`src/rtl/mux16_scanner_if.sv`:
```
// Bus between the mux16 scanner and its mux/consumer: select, mux output, snapshot handshake.
// Optional CHANGE_MASK_EN adds the change_mask signal.
interface mux16_scanner_if;
    // Handshake: valid stays high with snapshot stable until a clock edge with
    // valid && ready; that edge completes the transfer. ready without valid is ignored.
    logic        start;
    logic        f;
    logic [3:0]  sel;
    logic        busy;
    logic [15:0] snapshot;
    logic        valid;
    logic        ready;
`ifdef CHANGE_MASK_EN
    logic [15:0] change_mask;
`endif

    modport master (
        input  start,
        input  f,
        input  ready,
        output sel,
        output busy,
        output snapshot,
        output valid
`ifdef CHANGE_MASK_EN
        , output change_mask
`endif
    );

    modport slave (
        output start,
        output f,
        output ready,
        input  sel,
        input  busy,
        input  snapshot,
        input  valid
`ifdef CHANGE_MASK_EN
        , input change_mask
`endif
    );
endinterface

```
`src/rtl/mux16_scanner.sv`:
```
// Walks a 16:1 mux select, samples f after a settle interval per channel and publishes
// the assembled word with valid/ready. Optional CHANGE_MASK_EN adds a per-pass change mask.
module mux16_scanner #(
    parameter int NUM_CH     = 16,
    parameter int SETTLE_CYC = 1
) (
    input  logic              clk,
    input  logic              rst_n,
    mux16_scanner_if.master   bus,
    output logic [1:0]        dbg_state_o
);

    typedef enum logic [1:0] {
        IDLE   = 2'd0,
        SETTLE = 2'd1,
        HOLD   = 2'd2
    } state_e;

    localparam logic [3:0] SETTLE_INIT = 4'(SETTLE_CYC);
    localparam logic [3:0] LAST_SEL    = 4'(NUM_CH - 1);

    state_e      state_q, state_d;
    logic [3:0]  sel_q, sel_d;
    logic [3:0]  cnt_q, cnt_d;
    logic [15:0] shadow_q, shadow_d;
    logic [15:0] snapshot_q, snapshot_d;
    logic        valid_q, valid_d;
`ifdef CHANGE_MASK_EN
    logic [15:0] change_mask_q, change_mask_d;
`endif

    always_ff @(posedge clk) begin
        if (!rst_n) begin
            state_q       <= IDLE;
            sel_q         <= 4'd0;
            cnt_q         <= 4'd0;
            shadow_q      <= 16'd0;
            snapshot_q    <= 16'd0;
            valid_q       <= 1'b0;
`ifdef CHANGE_MASK_EN
            change_mask_q <= 16'd0;
`endif
        end else begin
            state_q       <= state_d;
            sel_q         <= sel_d;
            cnt_q         <= cnt_d;
            shadow_q      <= shadow_d;
            snapshot_q    <= snapshot_d;
            valid_q       <= valid_d;
`ifdef CHANGE_MASK_EN
            change_mask_q <= change_mask_d;
`endif
        end
    end

    always_comb begin
        state_d       = state_q;
        sel_d         = sel_q;
        cnt_d         = cnt_q;
        shadow_d      = shadow_q;
        snapshot_d    = snapshot_q;
        valid_d       = valid_q;
`ifdef CHANGE_MASK_EN
        change_mask_d = change_mask_q;
`endif
        case (state_q)
            IDLE: begin
                valid_d = 1'b0;
                sel_d   = 4'd0;
                if (bus.start) begin
                    shadow_d = 16'd0;
                    cnt_d    = SETTLE_INIT;
                    state_d  = SETTLE;
                end
            end
            SETTLE: begin
                if (cnt_q != 4'd0) begin
                    cnt_d = cnt_q - 4'd1;
                end else begin
                    shadow_d[sel_q] = bus.f;
                    if (sel_q == LAST_SEL) begin
                        // Only the completed word is ever published, never the shadow.
                        snapshot_d = shadow_d;
`ifdef CHANGE_MASK_EN
                        change_mask_d = shadow_d ^ snapshot_q;
`endif
                        valid_d = 1'b1;
                        sel_d   = 4'd0;
                        state_d = HOLD;
                    end else begin
                        sel_d = sel_q + 4'd1;
                        cnt_d = SETTLE_INIT;
                    end
                end
            end
            HOLD: begin
                if (valid_q && bus.ready) begin
                    valid_d = 1'b0;
                    state_d = IDLE;
                end
            end
            default: begin
                state_d = IDLE;
                valid_d = 1'b0;
                sel_d   = 4'd0;
            end
        endcase
    end

    assign bus.sel      = sel_q;
    assign bus.busy     = (state_q != IDLE);
    assign bus.snapshot = snapshot_q;
    assign bus.valid    = valid_q;
`ifdef CHANGE_MASK_EN
    assign bus.change_mask = change_mask_q;
`endif
    assign dbg_state_o  = state_q;

endmodule

```
`src/flat_wrapper.sv`:
```
// flat-port wrapper written by rule: the top's interface ports become plain ports
module mux16_scanner_flat 
#(
    parameter int NUM_CH     = 16,
    parameter int SETTLE_CYC = 1
)
  (clk, rst_n, dbg_state_o, bus_start, bus_f, bus_ready, bus_sel, bus_busy, bus_snapshot, bus_valid);
  mux16_scanner_if bus_i ();
  input  logic clk;
  input  logic rst_n;
  output logic [1:0] dbg_state_o;
  input wire logic [$bits(bus_i.start)-1:0] bus_start;
  input wire logic [$bits(bus_i.f)-1:0] bus_f;
  input wire logic [$bits(bus_i.ready)-1:0] bus_ready;
  output wire logic [$bits(bus_i.sel)-1:0] bus_sel;
  output wire logic [$bits(bus_i.busy)-1:0] bus_busy;
  output wire logic [$bits(bus_i.snapshot)-1:0] bus_snapshot;
  output wire logic [$bits(bus_i.valid)-1:0] bus_valid;
  assign bus_i.start = bus_start;
  assign bus_i.f = bus_f;
  assign bus_i.ready = bus_ready;
  assign bus_sel = bus_i.sel;
  assign bus_busy = bus_i.busy;
  assign bus_snapshot = bus_i.snapshot;
  assign bus_valid = bus_i.valid;
  mux16_scanner #(.NUM_CH(NUM_CH), .SETTLE_CYC(SETTLE_CYC)) u_core (.clk(clk), .rst_n(rst_n), .bus(bus_i), .dbg_state_o(dbg_state_o));
endmodule
```
`config.mk`:
```
export PLATFORM = ihp-sg13g2
export DESIGN_NAME = mux16_scanner_flat
export DESIGN_NICKNAME = d
export VERILOG_FILES = /design/src/rtl/mux16_scanner_if.sv /design/src/rtl/mux16_scanner.sv /design/src/flat_wrapper.sv
export SDC_FILE = /design/constraint.sdc
export NUM_CORES = 1
export LEC_CHECK = 0
export BUFFER_PORTS_ARGS = -buffer_cell sg13g2_buf_2
export CAP_MARGIN = 20
export CORE_ASPECT_RATIO = 0.6
export CORE_UTILIZATION = 54
export CTS_BUF_LIST = sg13g2_buf_8
export CTS_CLUSTER_SIZE = 5
export DETAILED_ROUTE_END_ITERATION = 7
export GPL_TIMING_DRIVEN = 0
export PLACE_DENSITY = 0.8
export RECOVER_POWER = 25
export SLEW_MARGIN = 30
export SYNTH_ARGS = -nofsm -noshare
export SYNTH_HDL_FRONTEND = slang
export SYNTH_SLANG_ARGS = --single-unit
```
`constraint.sdc`:
```
create_clock -name clk -period 1 [get_ports clk]
set_input_delay 0.2 -clock clk [delete_from_list [all_inputs] [get_ports clk]]
set_output_delay 0.2 -clock clk [all_outputs]
set_load 0.1 [all_outputs]
```
== Word-level counts from Yosys, hierarchy flattened ==
Index checks and enable logic that the tools add are counted.

* Flip-flop bits (word level): 43
* Output and inout port bits: 24

* Bitwise gates (word level): 2
* Magnitude comparators: 2
* Multiplexer cells: 22
* Reductions and logical operators: 12
* Equality and inequality tests: 8
* Add/subtract/negate cells: 2

{| class="wikitable"
|+ Operators by type and width
! operator !! count
|-
| 16-bit two-way mux || 2
|-
| 16-bit case mux with 2 select lines || 1
|-
| 4-bit two-way mux || 5
|-
| 16-bit bitwise mux || 1
|-
| 4-bit case mux with 2 select lines || 2
|-
| 3-bit AND reduction || 4
|-
| 2-bit two-way mux || 4
|-
| 2-bit case mux with 3 select lines || 1
|-
| 4-bit by 5-bit < comparator with 1-bit output (second input constant) || 1
|-
| 4-bit by 1-bit adder with 4-bit output (second input constant) || 1
|-
| 1-bit demux with 4-bit select || 1
|-
| 4-bit equality test (second input constant) || 1
|-
| 4-bit by 1-bit greater-or-equal comparator with 1-bit output (second input constant) || 1
|-
| 1-bit two-way mux || 4
|-
| 2-bit by 1-bit inequality test with 1-bit output (second input constant) || 2
|-
| 2-bit inequality test (second input constant) || 2
|-
| 4-bit AND reduction || 1
|-
| 2-bit nonzero test || 2
|-
| 4-bit nonzero test || 1
|-
| 4-bit by 1-bit subtractor with 4-bit output (second input constant) || 1
|-
| 3-bit by 2-bit inequality test with 1-bit output (second input constant) || 1
|-
| 2-bit by 1-bit equality test with 1-bit output (second input constant) || 1
|-
| 2-bit equality test (second input constant) || 1
|-
| 1-bit logical AND || 2
|-
| other kinds (4) || 5
|}

== Depth between registers and ports, before layout ==
Gate-level depths: netlist of run 1.

* Depth in word-level cells: 7
* Depth in mapped cells: 8
* Gate-level depth less buffers: 4

== Least setup slack after synthesis of run 1 ==
OpenSTA, ideal clock, no wires.

* Path kind: reg2reg
* Start point: register u_core.state_q[0], in the netlist u_core.dbg_state_o[0]
* End point: register u_core.valid_q, in the netlist u_core.bus.valid
* Clock period less this slack: 1.470 ns
* Path slack: -0.470 ns
* Arrival time: 1.336 ns
* Buffers on the path: 1
* Cell stages (with the launch flop): 6
* Library setup time: 0.134 ns
* Cell sequence: dfrbpq_1 > buf_2 > inv_1 > nand2_1 > nand2_1 > a221oi_1

* Cells in the longest elaborated chain, start to end: 3

{| class="wikitable"
|+ RTL lines
! what !! line !! RTL
|-
| start, declared || mux16_scanner.sv:22 || <nowiki>state_e state_q, state_d;</nowiki>
|-
| start signal, assigned || mux16_scanner.sv:44 || <nowiki>state_q <= state_d;</nowiki>
|-
| 2-bit equality test or 2-bit by 1-bit equality test with 1-bit output (tied branches) || mux16_scanner.sv:66 || <nowiki>case (state_q)</nowiki>
|-
| 2-bit by 1-bit inequality test with 1-bit output (no line) or 2-bit inequality test (tied branches) || n/a ||
|-
| 3-bit AND reduction (no line) || n/a ||
|-
| end signal, assigned || mux16_scanner.sv:49 || <nowiki>valid_q <= valid_d;</nowiki>
|-
| end, declared || mux16_scanner.sv:27 || <nowiki>logic valid_q, valid_d;</nowiki>
|}

Several ways; a longest one is shown, not always the timed one.
A chain may end at the register's enable or synchronous reset.

== Final worst setup path of run 1 ==
* Start point: register u_core.state_q[1], in the netlist u_core.dbg_state_o[1]
* End point: register u_core.shadow_q[13]

* Cells in the longest elaborated chain, start to end: 3

{| class="wikitable"
|+ RTL lines
! what !! line !! RTL
|-
| 2-bit by 1-bit equality test with 1-bit output or 2-bit zero test (tied branches) || mux16_scanner.sv:66 ||
|-
| 2-bit inequality test (no line) or 2-bit nonzero test (tied branches) || n/a ||
|-
| 3-bit AND reduction (no line) || n/a ||
|-
| end signal, assigned || mux16_scanner.sv:47 || <nowiki>shadow_q <= shadow_d;</nowiki>
|-
| end, declared || mux16_scanner.sv:25 || <nowiki>logic [15:0] shadow_q, shadow_d;</nowiki>
|}

Several ways; a longest one is shown, not always the timed one.

==> results of run 1 <==
## path summary, 6_finish.rpt
| check | end | slack (ns) |
|---|---|---|
| max | u_core.shadow_q[13]$_SDFFE_PN0P_ | -0.28 |
| min | u_core.bus.valid$_SDFFE_PN0P_ | 0.26 |
| max reg2reg | u_core.shadow_q[13]$_SDFFE_PN0P_ | -0.28 |
| min reg2reg | u_core.shadow_q[3]$_SDFFE_PN0P_ | 0.29 |
## synthesized netlist by cell type, types with 2 or more instances
master	instances	share of area
nand2b_1	4	0.0085
or4_1	3	0.010
nand2_1	42	0.071
nor3_1	17	0.036
a21oi_1	21	0.044
nand4_1	8	0.020
a22oi_1	3	0.0076
buf_4	4	0.014
nor2_1	23	0.039
o21ai_1	21	0.044
buf_8	3	0.016
inv_1	21	0.027
and2_1	2	0.0042
a221oi_1	4	0.014
buf_2	4	0.0085
nor2b_1	6	0.013
nor3_2	14	0.053
dfrbpq_1	42	0.48
buf_1	6	0.010
mux2_1	2	0.0085
and3_1	13	0.038
## registers in the layout, indices dropped and copies added, names as in the netlist
register and count:
u_core.dbg_state_o 2, u_core.bus.valid 1, u_core.bus.snapshot 16, u_core.cnt_q 4, u_core.bus.sel 4, u_core.shadow_q 15
## area by class of cell
class                   count  area [µm²]
plain buffers              13       210.5
clock buffers               9       212.3
clock inverters             7       38.10
fillers                   215        1038
inverters                  21       132.5
multi-input cells         190        2152
flip-flops and latches     42        2076
tie cells                  42       304.8
repair buffers             94        1208
## critical path, stage by stage, from the launching register on
cell and delay, ns:
dfrbpq_2 0.21, buf_16 0.08, buf_1 0.08, nand2b_2 0.15
buf_1 0.10, nor3_2 0.15, buf_2 0.15, buf_8 0.10
o21ai_1 0.08, nand2_1 0.06
## through the flow
step	setup WS [ns]	TNS (ns)	hold slack, ns	util	std cells
3_5_place_dp	-0.6562	-14.85	0.2786	0.6793	355
2_1_floorplan	-0.2252	-4.809	0.2659	-	313
6_report	-0.2751	-7.008	0.2621	0.8592	418
4_1_cts	-0.1125	-2.197	0.2317	0.8211	402
5_1_grt	-0.2867	-8.545	0.2554	0.8592	418
3_3_place_gp	-0.2309	-5.249	0.2780	0.6645	340
## repair_timing
action,4_1_cts,5_1_grt
hold buffers,0,0
pin swaps,32,40
endpoints found under the setup margin,40,42
hold endpoints to repair,0,0
setup buffers,37,24
resized for setup,100,38
## power breakdown
group          switching [W]  internal (W)  total (W)
Clock               0.000482      0.000683    0.00117
Combinational       0.000231      0.000177   0.000408
Sequential        0.00000990       0.00229    0.00230
## per-layer routing
metal   wire, µm  part of all wire  global-route usage  up-vias
Metal5       125            0.0099                   0        -
Metal4      1412              0.11            0.006151       11
Metal3      5051              0.40              0.1526      245
Metal2      5986              0.48              0.2484     1282
Metal1         -                 -                   -     1206
## logic make-up (layout without fill, tap and decap cells)
group | count (synthesis) | count (layout) | share of synthesized area
DFF | 42 | 42 | 0.4795
buffers and inverters | 39 | 144 | 0.08584
and+or+nand+nor | 138 | 138 | 0.3112
xor gates and xnor gates | 1 | 1 | 0.003383
other | 1 | 42 | 0.001691
muxes | 2 | 2 | 0.008457
AOI/OAI and AO/OA | 49 | 49 | 0.1099
==> impl_metrics.csv, run 1 <==
group,metric,value,unit
clocking,htree_levels,3,
clocking,numClockSinks,42,
clocking,cts_made_buffers,9,
critical_path,crit_required,1.05,ns
clocking,root_buffer,"buf_8",
synth,ys.flop_type,"dfrbpq_1",
global_route,grt-ovfl-total,0,
critical_path,cp-start-kind,"flop",
sta,tightest_slew,0.4189,ns
final_layout,drive_gt1_frac,0.3923,
critical_path,cp-end-kind,"flop",
final_layout,final_cell_mix,"buf_1 (44), tiehi (42), buf_2 (35)",
floorplanning,initial_core_util,0.5821,
sta,finalMaxSlewViolations,0,
power,ir_drop,12.20,mV
placed_design,portBuffers,27,
critical_path,cp.arrival,1.33,ns
synth,syn_area,4291,µm²
sta,final_hold_viol_count,0,
worst_hold_path,min_path_cells,3,
worst_hold_path,hold_start,"rst_n",
sta,drv_fanout,0,
synth,syn_inst,272,
worst_hold_path,hold_path_class,"input pin to flop",
routing,viasPerCell,6.565,
final_layout,diodes,0,
global_route,antenna_found_initial,0,
sta,fmax,784.3,MHz
global_route,grt.total_usage,0.09899,
floorplanning,die_h,104.1,µm
routing,routedWlPerCell,30.09,µm
sta,period_needed,1.275,ns
routing,ant_nets,0,
global_route,grt_pass1_wl,17160,µm
critical_path,criticalPathCategory,"flop to flop",
sta,post-route-period-util,1.275,
synth,yosysWarnings,1,
power,p_leak,131.7,nW
status,violations,"negative setup slack",
clocking,clk_latency,0.17,ns
sta,rsz0062_at_grt,"yes",
floorplanning,placeableCoreArea,7372,µm²
critical_path,r2r_cells,9,
critical_path,path_max_fanout,8,
clocking,cts.reportedPaths.clkPinSlew,0.03,ns
sta,clock_skew,0.004324,ns
critical_path,setup.worst_path.start,"u_core.dbg_state_o[1]$_SDFFE_PN0P_",
synth,synth_seq_cells,42,
power,p_total,0.003878,W
synth,synth_area_per_cell,15.78,µm²
sta,slew_headroom,0.8329,
floorplanning,tap_cells,0,
sta,setup_viol,41,
global_route,grt_max_degree,9,
routing,dr.pass1.iters,4,
routing,vias,2744,
global_route,grt_pass1_vias,2493,
routing,drc_errors,0,
sta,layout_setup_ws,-0.2751,ns
placed_design,placed_area,5008,µm²
synth,yosysSeqAreaShare,0.4795,
final_layout,layout_commonest_cell,"buf_1",
placed_design,gp_congestion,0.4677,
status,outcome,"complete, but fails checks",
clocking,cts_tree,"done",
final_layout,area_growth,47.61,%
floorplanning,rows,17,
critical_path,rr_startpoint,"u_core.dbg_state_o[1]$_SDFFE_PN0P_",
final_layout,fin_nets,418,
placed_design,post-dp-hpwl,6275,µm
synth,synth_cell_type_count,30,
floorplanning,die_x,150.1,µm
final_layout,finalInstanceArea,6334,µm²
clocking,ctsLongestPathBuffers,2,
floorplanning,die_area,15620,µm²
routing,first_iter_violations,275,
run,drv_cap,0,
power,powerDensity,612.2,nW/µm²
floorplanning,io_pins,29,
routing,route.final.wire_length,12580,µm
(Power assumes the default switching activity.)
==> run 2, diff against run 1 <==
- ABC_AREA: default -> 1
- BUFFER_PORTS_ARGS: -buffer_cell sg13g2_buf_2 -> default
- CORE_UTILIZATION: 54 -> 57
- DONT_BUFFER_PORTS: default -> 1
==> run 2 against run 1 <==
Die area fell by 11%. Combinational power fell by 5.9%. Sequential share of layout area rose by 3.1 points. Setup slack got worse by 0.18 ns. Critical endpoint is now u_core.cnt_q[2]$_SDFFE_PN0P_. Count of clock-buffer cells in the layout did not move. Synthesized area fell by 10%. Sequential power rose by 3%. Critical path depth rose by 3. The run still ends with negative setup slack unresolved.
==> impl_metrics.csv, run 2 <==
group,metric,value,unit
final_layout,area_growth,49.18,%
final_layout,drive_gt1_frac,0.4227,
worst_hold_path,hold_path_class,"input pin to flop",
sta,slew_headroom,0.8086,
synth,syn_area,3863,µm²
critical_path,cpMostUsedCell,"buf_1",
clocking,root_buffer,"buf_8",
clocking,numClockSinks,42,
synth,synth_cell_type_count,16,
floorplanning,die_h,98.77,µm
status,outcome,"complete, but fails checks",
synth,synth.area.top_cells,"dfrbpq_1 (53%), nand2_1 (15%), nor2_1 (8.3%), a21oi_1 (5.9%), nor3_1 (5.2%)",
placed_design,post-place-ws,-0.5086,ns
final_layout,diodes,0,
final_layout,final_cells,388,
synth,yosysSeqAreaShare,0.5326,
clocking,holdBufCountCts,0,
critical_path,cp-end-kind,"flop",
critical_path,cp.buffers_inverters,7,
sta,final_hold_viol_count,0,
global_route,grt_pass1_vias,2215,
final_layout,fin_nets,388,
synth,yosys.area.top_type_share,0.5326,
synth,synthTopCellsByCount,"nand2_1 (79), nor2_1 (44), dfrbpq_1 (42)",
power,p_leak,100.8,nW
power,ir_drop,6.572,mV
placed_design,portBuffers,0,
sta,fmax,689.0,MHz
global_route,grt_max_degree,9,
final_layout,multi_input_area,2083,µm²
final_layout,final-seq-area,2068,µm²
synth,synth_seq_cells,42,
synth,ys.flop_type,"dfrbpq_1",
clocking,cts_tree,"done",
routing,routedWlPerCell,31.47,µm
floorplanning,die_area,13950,µm²
clocking,htree_levels,3,
clocking,cts_made_buffers,9,
sta,layout_setup_ws,-0.4515,ns
run,drv_cap,0,
sta,period_needed,1.451,ns
sta,post-route-period-util,1.451,
synth,syn_inst,273,
synth,yosysMostFrequentCell,"nand2_1",
final_layout,layout_commonest_cell,"nand2_1",
critical_path,cp.arrival,1.51,ns
floorplanning,die_x,141.3,µm
routing,ant_nets,0,
synth,yosysWarnings,1,
synth,synth_area_per_cell,14.15,µm²
global_route,grt.total_usage,0.09680,
sta,rsz0062_at_grt,"yes",
sta,finalMaxSlewViolations,0,
placed_design,dp.cells,325,
routing,vias,2591,
floorplanning,tap_cells,0,
routing,dr.pass1.iters,4,
routing,drc_errors,0,
synth,synth_top_area_cell,"dfrbpq_1",
sta,tightest_slew,0.4799,ns
sta,drv_fanout,0,
critical_path,crit_required,1.06,ns
critical_path,cp_cell_sequence,"inv_4 > nor2_2 > buf_1 > buf_1 > buf_1 > buf_1 > buf_1 > buf_1 > nand3_1 > nand3_1 > nand2_1 > nor2_1",
routing,first_iter_violations,421,
critical_path,cpLargestDelayFamily,"buffers and inverters",
final_layout,final_cell_mix,"nand2_1 (45), tiehi (42), buf_1 (36), dfrbpq_1 (36)",
routing,route.final.wire_length,12210,µm
floorplanning,io_pins,29,
critical_path,path_max_fanout,3,
clocking,clk_latency,0.18,ns
status,violations,"negative setup slack",
critical_path,criticalPathCategory,"flop to flop",
power,powerDensity,678.0,nW/µm²
critical_path,max_stage_delay,0.36,ns
critical_path,cp-start-kind,"flop",
floorplanning,rows,16,
routing,viasPerCell,6.678,
floorplanning,initial_core_util,0.6048,
critical_path,cp_slowest_cell,"dfrbpq_2",
global_route,antenna_found_initial,0,
clocking,cts.reportedPaths.clkPinSlew,0.03,ns
placed_design,post-dp-hpwl,5888,µm
sta,setup_viol,43,
final_layout,largest_reg_flops,16,
sta,clock_skew,0.009911,ns
global_route,grt_pass1_wl,14520,µm
placed_design,gp_congestion,0.4656,
global_route,grt-ovfl-total,0,
floorplanning,placeableCoreArea,6387,µm²
final_layout,nFillCells,133,
clocking,ctsLongestPathBuffers,2,
==> run 2: changes by cell type after synthesis, moves of 5 or more <==
cell and delta:
nand3_1 +5, nor3_1 +5, nand4_1 -7, and3_1 -13, nor2b_1 -5, nand2_1 +37, nor3_2 -14, nor2_1 +21
==> run 2: timing repair <==
item | CTS | global route
resized for setup | 90 | 75
pin swaps | 24 | 39
setup endpoints to repair | 43 | 43
setup buffers | 38 | 16
==> run 2: stage by stage <==
step / power (W) / setup TNS [ns] / util / cell area (µm²) / hold WS, ns
global route: 0.003988 / -16.97 / 0.9023 / 5763 / 0.1564
detailed placement: 0.002556 / -16.12 / 0.6707 / 4284 / 0.2658
global placement: 0.002542 / -10.76 / 0.6582 / 4204 / 0.2590
finish: 0.003907 / -14.49 / 0.9023 / 5763 / 0.1614
CTS: 0.003778 / -8.168 / 0.8210 / 5244 / 0.1566
floorplan: 0.002504 / -3.892 / - / 4204 / 0.2486
==> run 2: per-layer routing <==
metal	GRT usage	vias to the layer above	wire length, µm
Metal5	0	-	10
Metal4	0.007607	8	1504
Metal3	0.1566	263	5337
Metal2	0.2341	1225	5358
Metal1	-	1095	-
==> run 2: where the power goes <==
part / internal [W] / switching [W]
logic: 0.000154 / 0.000229
clock network: 0.000682 / 0.000482
registers: 0.00230 / 0.0000563
==> run 2: final timing paths <==
path | cells past startpoint | slack, ns | end | startpoint
setup / recovery | 12 | -0.45 | u_core.cnt_q[2]$_SDFFE_PN0P_ | u_core.dbg_state_o[0]$_SDFFE_PN0P_
hold / removal | 2 | 0.16 | u_core.bus.snapshot[15]$_SDFFE_PN0P_ | bus_f
setup reg to reg | 12 | -0.45 | u_core.cnt_q[2]$_SDFFE_PN0P_ | u_core.dbg_state_o[0]$_SDFFE_PN0P_
hold reg to reg | 2 | 0.29 | u_core.cnt_q[3]$_SDFFE_PN0P_ | u_core.cnt_q[3]$_SDFFE_PN0P_
==> run 2: layout make-up <==
class                      instances  share of cell area
timing repair buffer              58              0.1367
clock inverter                     7            0.006612
tie                               42             0.05290
buffer                            11             0.02424
sequential                        42              0.3589
clock buffer                       9             0.03684
inverter                          18             0.02236
multi-input combinational        201              0.3615
==> run 2: cells by family (layout without fill, tap and decap cells) <==
group	count (synthesis)	count (layout)	share of synthesized area
and+or+nand+nor	157	157	0.3138
AOI/OAI and AO/OA	44	44	0.1033
DFF	42	42	0.5326
buffers and inverters	29	103	0.04838
other	1	42	0.001879
==> run 3, diff against run 2 <==
- BUFFER_PORTS_ARGS: default -> -buffer_cell sg13g2_buf_2
- CORE_UTILIZATION: 57 -> 53
- DONT_BUFFER_PORTS: 1 -> default
==> run 3 against run 2 <==
The flow still finishes with violations (negative setup slack). Clock power hardly changed. Wire length is 17% lower. Design area is 2.6% lower. Global-route usage is 1.5 points lower. Final cell count is 5.4% higher. Combinational power hardly changed. Utilization is 11 points lower. First-iteration DRC count is 36% lower. Critical path depth is 3 lower. Sequential share of layout area is 1.0 points higher.
==> impl_metrics.csv, run 3 (synthesis results as in run 2) <==
group,metric,value,unit
status,outcome,"complete, but fails checks",
status,violations,"negative setup slack",
sta,layout_setup_ws,-0.1467,ns
sta,setup_viol,42,
clocking,clk_latency,0.17,ns
clocking,htree_levels,3,
sta,rsz0062_at_grt,"yes",
global_route,antenna_found_initial,0,
critical_path,r2r_setup_slack,-0.15,ns
clocking,cts_tree,"done",
placed_design,gp_congestion,0.4824,
critical_path,cp.arrival,1.19,ns
run,drv_cap,0,
floorplanning,initial_core_util,0.5469,
critical_path,path_max_fanout,8,
placed_design,post-dp-hpwl,6035,µm
floorplanning,die_x,145.2,µm
sta,post-route-period-util,1.147,
routing,first_iter_violations,271,
routing,vias,2414,
final_layout,largest_reg_flops,16,
floorplanning,die_h,101.1,µm
routing,route.final.wire_length,10180,µm
power,powerDensity,687.1,nW/µm²
floorplanning,tap_cells,0,
floorplanning,placeableCoreArea,7063,µm²
floorplanning,die_area,14690,µm²
final_layout,diodes,0,
global_route,grt.total_usage,0.08216,
power,ir_drop,8.790,mV
critical_path,crit_end,"u_core.cnt_q[1]$_SDFFE_PN0P_",
global_route,grt_max_degree,9,
critical_path,cp-end-kind,"flop",
final_layout,area_growth,45.23,%
critical_path,cp-start-kind,"flop",
sta,finalMaxSlewViolations,0,
placed_design,dp.cells,352,
power,p_leak,132.2,nW
critical_path,r2r_cells,9,
critical_path,crit_required,1.04,ns
final_layout,fin_nets,409,
sta,fmax,872.1,MHz
floorplanning,rows,17,
global_route,grt-ovfl-total,0,
sta,drv_fanout,0,
final_layout,layout_commonest_cell,"nand2_1",
sta,slew_headroom,0.8300,
floorplanning,io_pins,29,
clocking,cts_made_buffers,9,
routing,drc_errors,0,
routing,routedWlPerCell,24.88,µm
clocking,cts.reportedPaths.clkPinSlew,0.03,ns
placed_design,portBuffers,27,
routing,dr.pass1.iters,4,
sta,period_needed,1.147,ns
final_layout,drive_gt1_frac,0.3399,
critical_path,rr_startpoint,"u_core.dbg_state_o[0]$_SDFFE_PN0P_",
sta,clock_skew,0.005427,ns
critical_path,setup.worst_path.start,"u_core.dbg_state_o[0]$_SDFFE_PN0P_",
clocking,numClockSinks,42,
worst_hold_path,hold_path_class,"input pin to flop",
sta,tightest_slew,0.4263,ns
critical_path,criticalPathCategory,"flop to flop",
final_layout,final_cells,409,
global_route,grt_pass1_wl,13590,µm
routing,viasPerCell,5.902,
worst_hold_path,hold_start,"bus_f",
routing,ant_nets,0,
clocking,root_buffer,"buf_8",
sta,final_hold_viol_count,0,
critical_path,worstReg2RegEnd,"u_core.cnt_q[1]$_SDFFE_PN0P_",
global_route,grt_pass1_vias,2092,
clocking,holdBufCountCts,0,
clocking,ctsLongestPathBuffers,2,
final_layout,post-route-util,0.7942,
final_layout,final_cell_mix,"nand2_1 (59), tiehi (42), buf_1 (39)",
## run 3: where the power goes
group          switching (W)  total [W]  internal (W)
Sequential         0.0000145    0.00232       0.00231
Clock               0.000470    0.00115      0.000682
Combinational       0.000243   0.000383      0.000140
## run 3: timing repair
action                     in CTS  in global routing
pin swaps                       6                 28
setup buffers                  21                 21
resized for setup              36                 68
cloned                          0                  0
setup endpoints to repair      42                 42
## run 3: through the flow
step | setup WS, ns | TNS [ns] | power (W) | hold slack [ns] | area, µm²
finish | -0.1467 | -2.635 | 0.003855 | 0.2725 | 5610
detailed placement | -0.3631 | -10.45 | 0.002567 | 0.2642 | 4529
global route | -0.2102 | -5.068 | 0.003978 | 0.2558 | 5610
global placement | -0.2164 | -5.819 | 0.002554 | 0.2605 | 4449
floorplan | -0.1352 | -3.892 | 0.002504 | 0.2486 | 4204
CTS | -0.03192 | -0.1068 | 0.003752 | 0.2356 | 5109
## run 3: cell type report
type                       count  area [µm²]
buffer                        11       125.2
clock buffer                   9       212.3
clock inverter                 7       38.10
fill                         283        1453
inverter                      18       116.1
multi-input combinational    201        1894
sequential                    42        2072
tie                           42       304.8
timing repair buffer          79       847.3
## run 3: how the worst min path moves through the flow
stage	depth (start not counted)	slack, ns	end
6_report	3	0.27	u_core.bus.snapshot[15]$_SDFFE_PN0P_
5_1_grt	3	0.26	u_core.bus.snapshot[15]$_SDFFE_PN0P_
4_1_cts	3	0.24	u_core.bus.snapshot[15]$_SDFFE_PN0P_
3_5_place_dp	2	0.26	u_core.cnt_q[3]$_SDFFE_PN0P_
3_3_place_gp	2	0.26	u_core.cnt_q[3]$_SDFFE_PN0P_
2_1_floorplan	2	0.25	u_core.cnt_q[3]$_SDFFE_PN0P_
## run 3: worst max-delay path, stage by stage, from the launching register on
cell,delay [ns]
dfrbpq_2,0.20
inv_4,0.04
nor2_2,0.13
nor2b_2,0.18
nand2_2,0.09
buf_8,0.09
buf_16,0.07
nand3_1,0.04
nand2_1,0.07
nor2_1,0.08
## run 3: metal layers
layer / up-vias / global-route usage / wire length, µm / share of wire
Metal2: 1096 / 0.1997 / 4877 / 0.48
Metal1: 1136 / - / - / -
Metal4: 7 / 0 / 892 / 0.088
Metal3: 175 / 0.1366 / 4319 / 0.42
Metal5: - / 0 / 85 / 0.0084
